<file path="config.mk">
export PLATFORM = ihp-sg13g2
export DESIGN_NAME = mem_write_buffer_ctrl_flat
export DESIGN_NICKNAME = d
export VERILOG_FILES = /design/src/rtl/mem_write_buffer_ctrl_if.sv /design/src/rtl/mem_write_buffer_ctrl.sv /design/src/flat_wrapper.sv
export SDC_FILE = /design/constraint.sdc
export NUM_CORES = 1
export LEC_CHECK = 0
export BUFFER_PORTS_ARGS = -buffer_cell sg13g2_buf_1
export CAP_MARGIN = 5
export CORE_ASPECT_RATIO = 0.5
export CORE_MARGIN = 20
export CORE_UTILIZATION = 50
export DETAILED_ROUTE_END_ITERATION = 6
export GPL_TIMING_DRIVEN = 1
export PLACE_DENSITY = 0.69
export SLEW_MARGIN = 20
export SYNTH_ARGS = -nofsm -noshare
export SYNTH_HDL_FRONTEND = slang
export SYNTH_SLANG_ARGS = --single-unit
</file>
<file path="constraint.sdc">
create_clock -name clk -period 2.7 [get_ports clk]
set_clock_uncertainty 0.1 [all_clocks]
set_input_delay 0.135 -clock clk [delete_from_list [all_inputs] [get_ports clk]]
set_output_delay 0.135 -clock clk [all_outputs]
set_load 0.005 [all_outputs]
</file>
<file path="src/rtl/mem_write_buffer_ctrl_if.sv">
// mem_write_buffer_ctrl_if: cache-side request/response bus and SRAM port of the write-buffer controller
interface mem_write_buffer_ctrl_if;
    logic [15:0] memAddr;
    logic        memRead;
    logic        memWrite;
    logic [7:0]  wrData;
    logic [7:0]  dataOut;
    logic        validMemData;
    logic        wrFull;
    logic [15:0] sramAddr;
    logic [7:0]  sramWData;
    logic        sramWE;
    logic        sramRE;
    logic [7:0]  sramRData;
    modport master (
        output memAddr, memRead, memWrite, wrData, sramRData,
        input  dataOut, validMemData, wrFull, sramAddr, sramWData, sramWE, sramRE
    );
    modport slave (
        input  memAddr, memRead, memWrite, wrData, sramRData,
        output dataOut, validMemData, wrFull, sramAddr, sramWData, sramWE, sramRE
    );
endinterface

</file>
<file path="src/rtl/mem_write_buffer_ctrl.sv">
// mem_write_buffer_ctrl: services cache block-fill reads from SRAM, posts write-through stores in a FIFO
// and forwards buffered bytes to reads that hit them.
module mem_write_buffer_ctrl #(
    parameter int DEPTH    = 4,
    parameter int READ_LAT = 2
) (
    input  logic                 clk,
    input  logic                 rst,
    mem_write_buffer_ctrl_if.slave bus
);
    localparam int PW = $clog2(DEPTH);
    localparam int CW = PW + 1;
    localparam int LW = $clog2(READ_LAT + 1);

    typedef enum logic [1:0] {IDLE, RD_WAIT, RD_DONE, FWD} state_t;

    state_t        state, nextState;
    logic [15:0]   addrQ [DEPTH];
    logic [7:0]    dataQ [DEPTH];
    logic [PW-1:0] rdPtr, wrPtr, idx;
    logic [CW-1:0] count;
    logic [LW-1:0] latCnt, nextLatCnt;
    logic [7:0]    rdByte, nextRdByte, hitByte;
    logic          push, pop, hit;

    assign bus.wrFull       = rst && count == CW'(DEPTH);
    assign push             = rst && bus.memWrite && !bus.wrFull;
    assign bus.validMemData = rst && (state == RD_DONE || state == FWD);
    assign bus.dataOut      = bus.validMemData ? rdByte : '0;

    // Oldest-to-youngest scan so the last match wins; a same-cycle write shares memAddr and is youngest of all.
    always_comb begin
        hit = 1'b0;
        hitByte = '0;
        idx = '0;
        for (int i = 0; i < DEPTH; i++) begin
            idx = rdPtr + PW'(i);
            if (CW'(i) < count && addrQ[idx] == bus.memAddr) begin
                hit = 1'b1;
                hitByte = dataQ[idx];
            end
        end
        if (push) begin
            hit = 1'b1;
            hitByte = bus.wrData;
        end
    end

    always_comb begin
        nextState = state;
        nextLatCnt = latCnt;
        nextRdByte = rdByte;
        pop = 1'b0;
        bus.sramRE = 1'b0;
        bus.sramWE = 1'b0;
        bus.sramAddr = '0;
        bus.sramWData = '0;
        if (rst) begin
            case (state)
                IDLE: begin
                    if (bus.memRead && hit) begin
                        nextState = FWD;
                        nextRdByte = hitByte;
                    end else if (bus.memRead) begin
                        bus.sramRE = 1'b1;
                        bus.sramAddr = bus.memAddr;
                        nextState = RD_WAIT;
                        nextLatCnt = LW'(READ_LAT - 1);
                    end else if (count != '0) begin
                        pop = 1'b1;
                        bus.sramWE = 1'b1;
                        bus.sramAddr = addrQ[rdPtr];
                        bus.sramWData = dataQ[rdPtr];
                    end
                end
                RD_WAIT: begin
                    nextState = latCnt == '0 ? RD_DONE : RD_WAIT;
                    nextRdByte = latCnt == '0 ? bus.sramRData : rdByte;
                    nextLatCnt = latCnt == '0 ? latCnt : latCnt - 1'b1;
                end
                default: nextState = IDLE;
            endcase
        end
    end

    always_ff @(posedge clk) begin
        if (!rst) begin
            state <= IDLE;
            rdPtr <= '0;
            wrPtr <= '0;
            count <= '0;
            latCnt <= '0;
            rdByte <= '0;
        end else begin
            state <= nextState;
            latCnt <= nextLatCnt;
            rdByte <= nextRdByte;
            rdPtr <= pop ? rdPtr + 1'b1 : rdPtr;
            wrPtr <= push ? wrPtr + 1'b1 : wrPtr;
            count <= count + CW'(push) - CW'(pop);
        end
    end

    always_ff @(posedge clk) begin
        if (push) begin
            addrQ[wrPtr] <= bus.memAddr;
            dataQ[wrPtr] <= bus.wrData;
        end
    end
endmodule

</file>
<file path="src/flat_wrapper.sv">
// flat-port wrapper written by rule: the top's interface ports become plain ports
module mem_write_buffer_ctrl_flat 
#(
    parameter int DEPTH    = 4,
    parameter int READ_LAT = 2
)
  (clk, rst, bus_memAddr, bus_memRead, bus_memWrite, bus_wrData, bus_sramRData, bus_dataOut, bus_validMemData, bus_wrFull, bus_sramAddr, bus_sramWData, bus_sramWE, bus_sramRE);
  mem_write_buffer_ctrl_if bus_i ();
  input  logic clk;
  input  logic rst;
  input wire logic [$bits(bus_i.memAddr)-1:0] bus_memAddr;
  input wire logic [$bits(bus_i.memRead)-1:0] bus_memRead;
  input wire logic [$bits(bus_i.memWrite)-1:0] bus_memWrite;
  input wire logic [$bits(bus_i.wrData)-1:0] bus_wrData;
  input wire logic [$bits(bus_i.sramRData)-1:0] bus_sramRData;
  output wire logic [$bits(bus_i.dataOut)-1:0] bus_dataOut;
  output wire logic [$bits(bus_i.validMemData)-1:0] bus_validMemData;
  output wire logic [$bits(bus_i.wrFull)-1:0] bus_wrFull;
  output wire logic [$bits(bus_i.sramAddr)-1:0] bus_sramAddr;
  output wire logic [$bits(bus_i.sramWData)-1:0] bus_sramWData;
  output wire logic [$bits(bus_i.sramWE)-1:0] bus_sramWE;
  output wire logic [$bits(bus_i.sramRE)-1:0] bus_sramRE;
  assign bus_i.memAddr = bus_memAddr;
  assign bus_i.memRead = bus_memRead;
  assign bus_i.memWrite = bus_memWrite;
  assign bus_i.wrData = bus_wrData;
  assign bus_i.sramRData = bus_sramRData;
  assign bus_dataOut = bus_i.dataOut;
  assign bus_validMemData = bus_i.validMemData;
  assign bus_wrFull = bus_i.wrFull;
  assign bus_sramAddr = bus_i.sramAddr;
  assign bus_sramWData = bus_i.sramWData;
  assign bus_sramWE = bus_i.sramWE;
  assign bus_sramRE = bus_i.sramRE;
  mem_write_buffer_ctrl #(.DEPTH(DEPTH), .READ_LAT(READ_LAT)) u_core (.clk(clk), .rst(rst), .bus(bus_i));
endmodule
</file>
==> impl_results.md, run 1 <==
- Status: complete, but fails checks
- Violated checks: fanout limit
- Dpl hpwl: 28200 microns
- Clock latency reported for the late side of the worst-skew pair: 0.37 ns
- Area contributors post-synth: dfrbpq_1, mux4_1, mux2_1
- Hold Path Depth: 5
- Fillcell total: 1555
- Setup violators final: 0
- Final instance area: 19800 sq um
- Seq pwr share: 44.8%
- Initial Util: 51.2%
- Clk pin slew, worst setup/hold paths: 0.02 ns
- Int Pwr: 5.16 mW
- Rel. slew slack: 67.8%
- Setup TNS: 0 ns
- Final hold vios: 0
- Crit path time final: 2.63 ns
- CTS buffer count: 49
- Dpl cells: 1090
- NumNets Final: 1226
- Mapped Cells: 884
- Main synth FF type: dfrbpq_1
- Grt total ovfl: 0
- Flip-flop and latch count after synthesis: 117
- # Taps: 0
- Drt wl/cell: 30.7 microns
- Pwr dens: 339 nW/um^2
- Post-synth top area cell: dfrbpq_1
- Die X-Extent: 295 microns
- Residual DRC: 0
- Clk root buf: buf_8
- FP Rows: 33
- Clk pwr share: 37.3%
- Unique masters post-synth: 37
- Fin cells: 1199
- H-Tree Depth: 5
- Area Growth Syn to Fin: 21.6%
- Yosys warns: 1
- Clock sinks: 117
- Required @ worst endpoint: 2.47 ns
- Post-synth top area share: 35.2%
- Hold_sp: bus_memWrite
- Post-Place Cell Area: 17500 sq um
- Post-Route WL: 36800 microns
- Reg area: 5740 sq um
- Final Cycle Share: 97.4%
- Crit path kind: reg2out
- Switching fraction of total power: 23.1%
- Largest net degree at the start of global routing: 17
- Worst vdd ir: 4980 uV
- CORE AREA: 31800 sq um
- Total power: 6.72 mW
- Mean Syn Cell Area: 18.4 sq um
- Cell Area, Synth: 16300 sq um
- First-pass GRT wire length: 56500 microns
- Height of the die: 168 microns
- Drt pass-1 iters: 4
- Clock buffer depth: 3
- Slew Viols, Final: 0
- FF-to-FF path depth: 18
- Critical Path Source: u_core.rdPtr[0]
- Register area share after synthesis: 35.2%
- Area of the die: 49500 sq um
- Footprint of the multi-input gates: 9370 sq um
- Antenna Cells: 0
- Total Routing Usage GR: 9.73%
- I/O Buffers: 71
- RSZ-0062 raised after global routing: yes
- Vias per std cell: 6.44
- Comb pwr share: 18.0%
- Worst path arrival time: 2.39 ns
- Vias in the first global route: 7946
- CTS tree: done
- Startpoint Class: register
- Post-layout util: 62.3%
- Achievable Freq: 380 MHz
- Hold Crit Class: in2reg
- Max-fanout violation count: 1
- Number of max-cap violations: 0
- Placer Congestion: 0.520
- Static leakage: 893 nW
- Max FO, Critical Path: 7
- Switch Pwr: 1.55 mW
- Worst Max-Slew Pin Slew: 0.807 ns
- Initial antenna violation count: 0
- Initial DRC Count: 480
- CP endpoint kind: output port
- Post-route ant nets: 0
- Fraction of layout cells with a size suffix above 1: 9.17%
- Vias: 7727
- Io pins: 72
## power by group through the flow
stage	clock [mW]	combinational [mW]	sequential, mW
2_1_floorplan	0	0.944	2.91
3_3_place_gp	0	1.12	3.00
3_5_place_dp	0	1.14	3.02
4_1_cts	2.51	1.18	3.00
5_1_grt	2.60	1.30	3.04
6_report	2.50	1.21	3.01
## registers in the layout (all words and copies together) (netlist names), named ones only
register and cells:
u_core.count 3, u_core.latCnt 2, u_core.addrQ 64, u_core.state 2, u_core.dataQ 32, u_core.rdPtr 2, u_core.wrPtr 2, u_core.rdByte 8
## area by class of cell
cell class              instances  share of cell area, %
repair buffers                227                   10.8
multi-input cells             653                   47.3
clock inverters                11                  0.302
inverters                      25                  0.733
flip-flops and latches        117                   29.0
tie cells                     117                   4.29
clock buffers                  49                   7.60
## synthesized netlist by cell type, types with 14 or more instances
library cell and n:
mux2_1 101, mux4_1 70, nand4_1 14, xnor2_1 63, and2_1 32, nand2_1 87
dfrbpq_1 117, inv_1 21, buf_2 21, nor2b_1 15, o21ai_1 85, nor2_1 30
buf_1 45, a21oi_1 41
## worst paths after layout
check             slack, ns                to
setup / recovery       0.07   bus_sramAddr[1]
hold / removal         0.06   u_core.count[1]
setup reg to reg       0.14  u_core.rdByte[6]
hold reg to reg        0.21  u_core.latCnt[0]
## layer usage
layer / up-vias / GRT usage, % / routed length [microns]
Metal3: 235 / 16.2 / 16500
Metal1: 3865 / - / -
Metal5: - / 0 / 48
Metal4: 5 / 0.0780 / 1230
Metal2: 3622 / 23.3 / 19000
## timing repair
item	4_1_cts	5_1_grt
setup buffers	13	14
hold buffers	25	0
gates resized for setup	12	23
pin swaps	5	14
setup endpoints to repair	21	24
hold endpoints to repair	55	0
cloned	0	0
## logic make-up (layout without fill, tap and decap cells)
kind of cell              Yosys count  after routing  synth area share (%)
DFF                               117            117                  35.2
xor gates and xnor gates           66             66                  5.88
buffers and inverters             113            312                  7.31
other                               1            117                0.0446
and+or+nand+nor                   267            267                  15.1
muxes                             171            171                  27.6
AOI/OAI and AO/OA                 149            149                  8.77
## worst max-delay path, cell delays in order, from the launching register on
cell      delay (ns)
dfrbpq_1        0.18
buf_2           0.14
buf_2           0.17
mux4_1          0.25
xor2_1          0.18
or3_1           0.16
nor2_1          0.05
a221oi_1        0.19
and2_1          0.15
nand3_1         0.10
buf_4           0.12
buf_2           0.10
o21ai_1         0.12
buf_2           0.11
## metrics by stage
stage          hold WS (ns)  worst slack (ns)
2_1_floorplan         0.164             0.782
3_5_place_dp          0.203           -0.0506
6_report             0.0622            0.0703
3_3_place_gp          0.187             0.211
4_1_cts              0.0460           0.00782
5_1_grt              0.0737           -0.0739
## placed cells by master (no fill, tap or decap), types with 13 or more instances in the layout
cell,count
a21oi_1,40
and2_1,32
buf_1,160
buf_16,16
buf_2,24
buf_8,42
dfrbpq_1,114
dlygate4sd3_1,25
inv_1,31
mux2_1,101
mux4_1,70
nand2_1,87
nand2b_1,13
nand4_1,14
nor2_1,29
nor2b_1,15
o21ai_1,85
tiehi,117
xnor2_1,63
Power figures use the tool's default switching activity.
==> inputs of run 2 (changes only) <==
- BUFFER_PORTS_ARGS: -buffer_cell sg13g2_buf_1 -> default
- DONT_BUFFER_PORTS: default -> 1
- PLACE_DENSITY: 0.69 -> 0.66
==> impl_results.md, run 2 (synthesis results as in run 1) <==
- Vias in the first global route: 7576 (-4.7%)
- Setup violators final: 0 (unchanged)
- Post-Place Cell Area: 16900 sq um (-3.3%)
- Achievable Freq: 391 MHz (+2.8%)
- Hold Crit Class: in2reg
- Clock sinks: 117 (unchanged)
- Slew Viols, Final: 0 (unchanged)
- Switching fraction of total power: 22.5% (-0.60 points)
- Grt total ovfl: 0 (unchanged)
- NumNets Final: 1141 (-6.9%)
- # Taps: 0 (unchanged)
- Io pins: 72 (unchanged)
- Die X-Extent: 295 microns (unchanged)
- Hold Slack: 0.0376 ns (-0.0246 ns)
- Post-route ant nets: 0 (unchanged)
- Initial antenna violation count: 0 (unchanged)
- Drt wl/cell: 32.5 microns (+6.0%)
- Int Pwr: 5.15 mW (-0.23%)
- Vias per std cell: 6.66 (+3.3%)
- CTS tree: done
- Placer Congestion: 0.488 (-6.2%)
- Dpl cells: 1006 (-7.7%)
- Final instance area: 19200 sq um (-2.9%)
- Drt pass-1 iters: 4 (unchanged)
- Height of the die: 168 microns (unchanged)
- Worst Path Buf+Inv: 3 (-2)
- Worst vdd ir: 2980 uV (-40%)
- Worst path arrival time: 2.32 ns (-0.07 ns)
- Commonest non-fill, non-tap cells in the layout: tiehi, dfrbpq_1, mux2_1
- Crit path time final: 2.56 ns (-0.0704 ns)
- Fin cells: 1114 (-7.1%)
- Clock buffer depth: 3 (unchanged)
- Total Routing Usage GR: 9.70% (-0.027 points)
- Vias: 7418 (-4.0%)
- Worst Max-Slew Pin Slew: 0.785 ns (-0.0223 ns)
- CORE AREA: 31800 sq um (unchanged)
- Final hold vios: 0 (unchanged)
- Rel. slew slack: 68.7% (+0.89 points)
- Required @ worst endpoint: 2.47 ns (about the same)
- CP top delay family: simple AND/OR/NAND/NOR gates
- Post-Route WL: 36200 microns (-1.5%)
- Initial DRC Count: 469 (-2.3%)
- CP endpoint kind: output port
- CP max-delay cell: mux4_1
- CTS buffer count: 49 (unchanged)
- Biggest register: u_core.addrQ
- Fillcell total: 1606 (+3.3%)
- Crit path cell chain: buf_2 > mux4_1 > xnor2_1 > nor4_2 > nand4_1 > nor4_2 > a221oi_1 > and2_1 > nand3_1 > buf_4 > buf_2 > o21ai_1
- Antenna Cells: 0 (unchanged)
- Dpl hpwl: 27300 microns (-3.1%)
- Fraction of layout cells with a size suffix above 1: 9.07% (-0.11 points)
- Crit path kind: reg2out
- I/O Buffers: 0 (-100%)
- Max-fanout violation count: 1 (unchanged)
- Most common cell after layout, fill and taps aside: tiehi
- Number of max-cap violations: 0 (unchanged)
- Largest net degree at the start of global routing: 17 (unchanged)
- Max stage delay on crit path: 0.27 ns (+0.02 ns)
- Hold_sp: bus_sramRData[2]
- Seq pwr share: 45.2% (+0.4 points)
- Clk root buf: buf_8
- Final Cycle Share: 94.8% (-2.6 points)
- Critical Path Source: u_core.rdPtr[1]
- Pwr dens: 346 nW/um^2 (+1.9%)
- Switch Pwr: 1.50 mW (-3.6%)
- Clk pin slew, worst setup/hold paths: 0.03 ns (about the same)
- Largest register FFs: 64 (unchanged)
- Initial Util: 51.2% (unchanged)
- H-Tree Depth: 5 (unchanged)
- Clk pwr share: 37.5% (+0.2 points)
- Violated checks: fanout limit
- Max FO, Critical Path: 7 (unchanged)
- Comb pwr share: 17.3% (-0.7 points)
- Total power: 6.65 mW (-1.0%)
- Clock latency reported for the late side of the worst-skew pair: 0.37 ns (about the same)
- Area Growth Syn to Fin: 18.1%
- Setup TNS: 0 ns (unchanged)
- Startpoint Class: register
- FP Rows: 33 (unchanged)
- Area of the die: 49500 sq um (unchanged)
- Top Registers: u_core.addrQ: 64 flops, u_core.dataQ: 32 flops, u_core.rdByte: 8 flops
- Status: complete, but fails checks
- First-pass GRT wire length: 55400 microns (-1.9%)
- Static leakage: 919 nW (+2.9%)
- Residual DRC: 0 (unchanged)
==> run 2: layout make-up <==
type	instances	area [sq um]	share of cell area, %
Timing Repair Buffer	142	1580	8.20
Clock inverter	11	59.9	0.311
Inverter	25	143	0.745
Clock buffer	49	1500	7.82
Tie cell	117	849	4.42
Sequential cell	117	5740	29.8
Multi-Input combinational cell	653	9360	48.7
==> run 2: what timing repair did <==
| action | 4_1_cts | 5_1_grt |
|---|---|---|
| hold buffers | 36 | 0 |
| setup buffers | 9 | 4 |
| gates resized for setup | 13 | 7 |
| hold endpoints to repair | 107 | 0 |
| pin swaps | 6 | 8 |
| endpoints found under the setup margin | 16 | 24 |
| gates cloned | 0 | 0 |
==> run 2: path summary, 6_finish.rpt <==
kind                      endpoint  slack, ns  cells after the start
setup / recovery  bus_sramAddr[11]       0.14                     12
hold / removal    u_core.rdByte[2]       0.04                      5
hold reg to reg   u_core.latCnt[1]       0.20                      1
setup reg to reg  u_core.rdByte[4]       0.25                     15
==> run 2: stage by stage <==
stage | util (%) | setup slack [ns]
2_1_floorplan | - | 0.782
3_3_place_gp | 53.2 | 0.222
3_5_place_dp | 53.2 | 0.139
4_1_cts | 60.3 | 0.0231
5_1_grt | 60.5 | -0.00458
6_report | 60.5 | 0.141
==> run 2: power groups by stage <==
stage	clock network [mW]	logic (mW)	registers (mW)
global placement	0	1.07	3.00
detailed placement	0	1.08	3.02
finish	2.49	1.15	3.01
global route	2.62	1.25	3.04
CTS	2.51	1.14	3.00
floorplan	0	0.944	2.91
==> run 2: metal layers <==
metal   GRT usage (%)  routed length [microns]  vias to the layer above
Metal1              -                        -                     3699
Metal2           23.3                    18300                     3472
Metal3           15.9                    16200                      236
Metal4          0.269                     1640                       11
Metal5         0.0211                      104                        -
==> run 2: worst reg2reg max path, stage delays in order, from the launching register on <==
cell and delay, ns:
dfrbpq_1 0.20, buf_8 0.12, mux4_1 0.27, xnor2_1 0.13
nor4_2 0.19, nand4_1 0.24, nor4_2 0.15, buf_2 0.12
buf_1 0.07, buf_1 0.07, buf_1 0.08, buf_1 0.21
nand3b_1 0.16, a21oi_1 0.10, nor2b_1 0.05, a21oi_1 0.08
==> inputs of run 3 (changes only) <==
- BUFFER_PORTS_ARGS: default -> -buffer_cell sg13g2_buf_1
- CELL_PAD_IN_SITES_DETAIL_PLACEMENT: default -> 0
- CELL_PAD_IN_SITES_GLOBAL_PLACEMENT: default -> 1
- DONT_BUFFER_PORTS: 1 -> default
- HOLD_SLACK_MARGIN: default -> 0.1
- PLACE_DENSITY: 0.66 -> default
- PLACE_DENSITY_LB_ADDON: default -> 0.1
==> impl_results.md, run 3 (synthesis results as in run 1) <==
- Status: complete, but fails checks
- Violated checks: fanout limit
- R2R Path End: u_core.rdByte[5]
- Static leakage: 863 nW (-6.0%)
- Hold Crit Class: reg2reg
- CP top delay family: buffers and inverters
- FP Rows: 33 (unchanged)
- Initial DRC Count: 376 (-20%)
- CP endpoint kind: output port
- Total power: 6.75 mW (+1.5%)
- Top Registers: u_core.addrQ: 64 flops, u_core.dataQ: 32 flops, u_core.rdByte: 8 flops
- Post-route ant nets: 0 (unchanged)
- Critical Path Source: bus_memAddr[3]
- CTS buffer count: 49 (unchanged)
- Number of max-cap violations: 0 (unchanged)
- CTS tree: done
- Pre-CTS setup slack: 0.0652 ns (-0.0742 ns)
- Hold Slack: 0.194 ns (+0.156 ns)
- First-pass GRT wire length: 57800 microns (+4.3%)
- Antenna Cells: 0 (unchanged)
- Largest register FFs: 64 (unchanged)
- CORE AREA: 31800 sq um (unchanged)
- Total Routing Usage GR: 10.1% (+0.43 points)
- Setup violators final: 0 (unchanged)
- Clock latency reported for the late side of the worst-skew pair: 0.37 ns (about the same)
- Clock buffer depth: 3 (unchanged)
- Io pins: 72 (unchanged)
- Post-Route WL: 38000 microns (+4.9%)
- Grt total ovfl: 0 (unchanged)
- Clock sinks: 117 (unchanged)
- Area Growth Syn to Fin: 23.8%
- Critical Path Sink: bus_sramAddr[11]
- Pwr dens: 335 nW/um^2 (-3.1%)
- Final WS setup: 0.0725 ns (-0.0682 ns)
- Height of the die: 168 microns (unchanged)
- Hold Path Depth: 1 (-4)
- Initial Util: 51.2% (unchanged)
- Drt wl/cell: 31.3 microns (-3.7%)
- Most common cell after layout, fill and taps aside: buf_1
- Placer Congestion: 0.498 (+2.1%)
- Rel. slew slack: 76.3% (+7.7 points)
- Clk root buf: buf_8
- Fraction of layout cells with a size suffix above 1: 9.23% (+0.16 points)
- Fin cells: 1214 (+9.0%)
- Hold_sp: u_core.latCnt[1]
- Worst Path Buf+Inv: 8 (+5)
- Post-layout util: 63.4% (+2.9 points)
- Max-fanout violation count: 1 (unchanged)
- Worst path arrival time: 2.39 ns (+0.07 ns)
- Post-Place Cell Area: 17400 sq um (+3.1%)
- Final instance area: 20200 sq um (+4.8%)
- Worst Max-Slew Pin Slew: 0.593 ns (-0.192 ns)
- FF-to-FF path depth: 15 (unchanged)
- Startpoint Class: input port
- RSZ-0062 raised after global routing: yes
- Residual DRC: 0 (unchanged)
- Initial antenna violation count: 0 (unchanged)
- Area of the die: 49500 sq um (unchanged)
- NumNets Final: 1241 (+8.8%)
- # Taps: 0 (unchanged)
- CP max-delay cell: dlygate4sd3_1
- Largest net degree at the start of global routing: 17 (unchanged)
- Max stage delay on crit path: 0.37 ns (+0.10 ns)
- Vias: 7753 (+4.5%)
- Drt pass-1 iters: 5 (+1)
- Achievable Freq: 381 MHz (-2.6%)
- Vias per std cell: 6.39 (-4.1%)
- Worst vdd ir: 4090 uV (+37%)
- Die X-Extent: 295 microns (unchanged)
- Required @ worst endpoint: 2.47 ns (about the same)
- R2r setup slk: 0.22 ns (-0.03 ns)
- Clk pin slew, worst setup/hold paths: 0.03 ns (about the same)
- Setup TNS: 0 ns (unchanged)
- Commonest non-fill, non-tap cells in the layout: buf_1, tiehi, dfrbpq_1
- H-Tree Depth: 5 (unchanged)
- Vias in the first global route: 7898 (+4.3%)
- Final Cycle Share: 97.3% (+2.5 points)
- Final hold vios: 0 (unchanged)
- Dpl cells: 1086 (+8.0%)
- Crit path time final: 2.63 ns (+0.0682 ns)
- Dpl hpwl: 28200 microns (+3.2%)
- R2r startpoint: u_core.rdPtr[1]
- Crit path cell chain: dlygate4sd3_1 > buf_1 > inv_2 > buf_1 > nor2_1 > a221oi_1 > nand4_1 > nor4_2 > buf_1 > nor4_2 > and2_1 > nand3_1 > buf_8 > buf_8 > o21ai_1 > buf_2
- I/O Buffers: 71 (+71)
- Slew Viols, Final: 0 (unchanged)
- Crit path kind: in2out
- Critical path's most frequent cell: buf_1
- Critical path depth in cells: 16 (+4)
- Biggest register: u_core.addrQ
- Max FO, Critical Path: 8 (+1)
==> run 3: changes by cell type in the layout (fill, tap and decap cells not counted), moves of 2 or more <==
cell,previous run,this run
buf_8,41,46
buf_16,16,18
buf_2,21,17
buf_1,70,166
==> run 3: final cells by class <==
class | count | area, sq um
Fill cell | 1613 | 11600
Multi-Input combinational cell | 653 | 9390
Sequential cell | 117 | 5740
Timing Repair Buffer | 242 | 2460
Clock buffer | 49 | 1500
Tie cell | 117 | 849
Inverter | 25 | 145
Clock inverter | 11 | 59.9
==> run 3: routing by layer <==
layer	GRT usage [%]	wire, microns	vias to the layer above
Metal1	-	-	3901
Metal2	23.4	19100	3635
Metal3	17.5	17700	215
Metal4	0.0954	1220	2
Metal5	0	55	-
==> run 3: what timing repair did <==
item,CTS,global route
hold buffers,36,0
gates resized for setup,16,41
setup buffers,12,22
pin swaps,5,15
endpoints found under the hold margin,96,0
endpoints found under the setup margin,17,48
==> run 3: worst min path at each step <==
stage                         end
2_1_floorplan  u_core.dataQ[0][0]
5_1_grt          u_core.latCnt[1]
6_report         u_core.latCnt[1]
3_3_place_gp     u_core.latCnt[1]
4_1_cts          u_core.latCnt[1]
3_5_place_dp     u_core.latCnt[1]
==> run 3: power by group <==
group          switching, mW  internal, mW
sequential             0.246          2.76
combinational          0.569         0.663
clock                  0.749          1.77
total                   1.56          5.19
==> run 3: worst register-to-register path, stage by stage (launching register included) <==
cell	delay, ns
dfrbpq_2	0.22
buf_8	0.11
buf_4	0.13
mux4_1	0.27
xnor2_1	0.18
nand4_1	0.28
nor4_2	0.17
buf_1	0.11
buf_1	0.06
buf_1	0.08
buf_2	0.14
buf_2	0.14
nand3b_1	0.09
a21oi_1	0.07
nor2b_1	0.11
a21oi_1	0.09
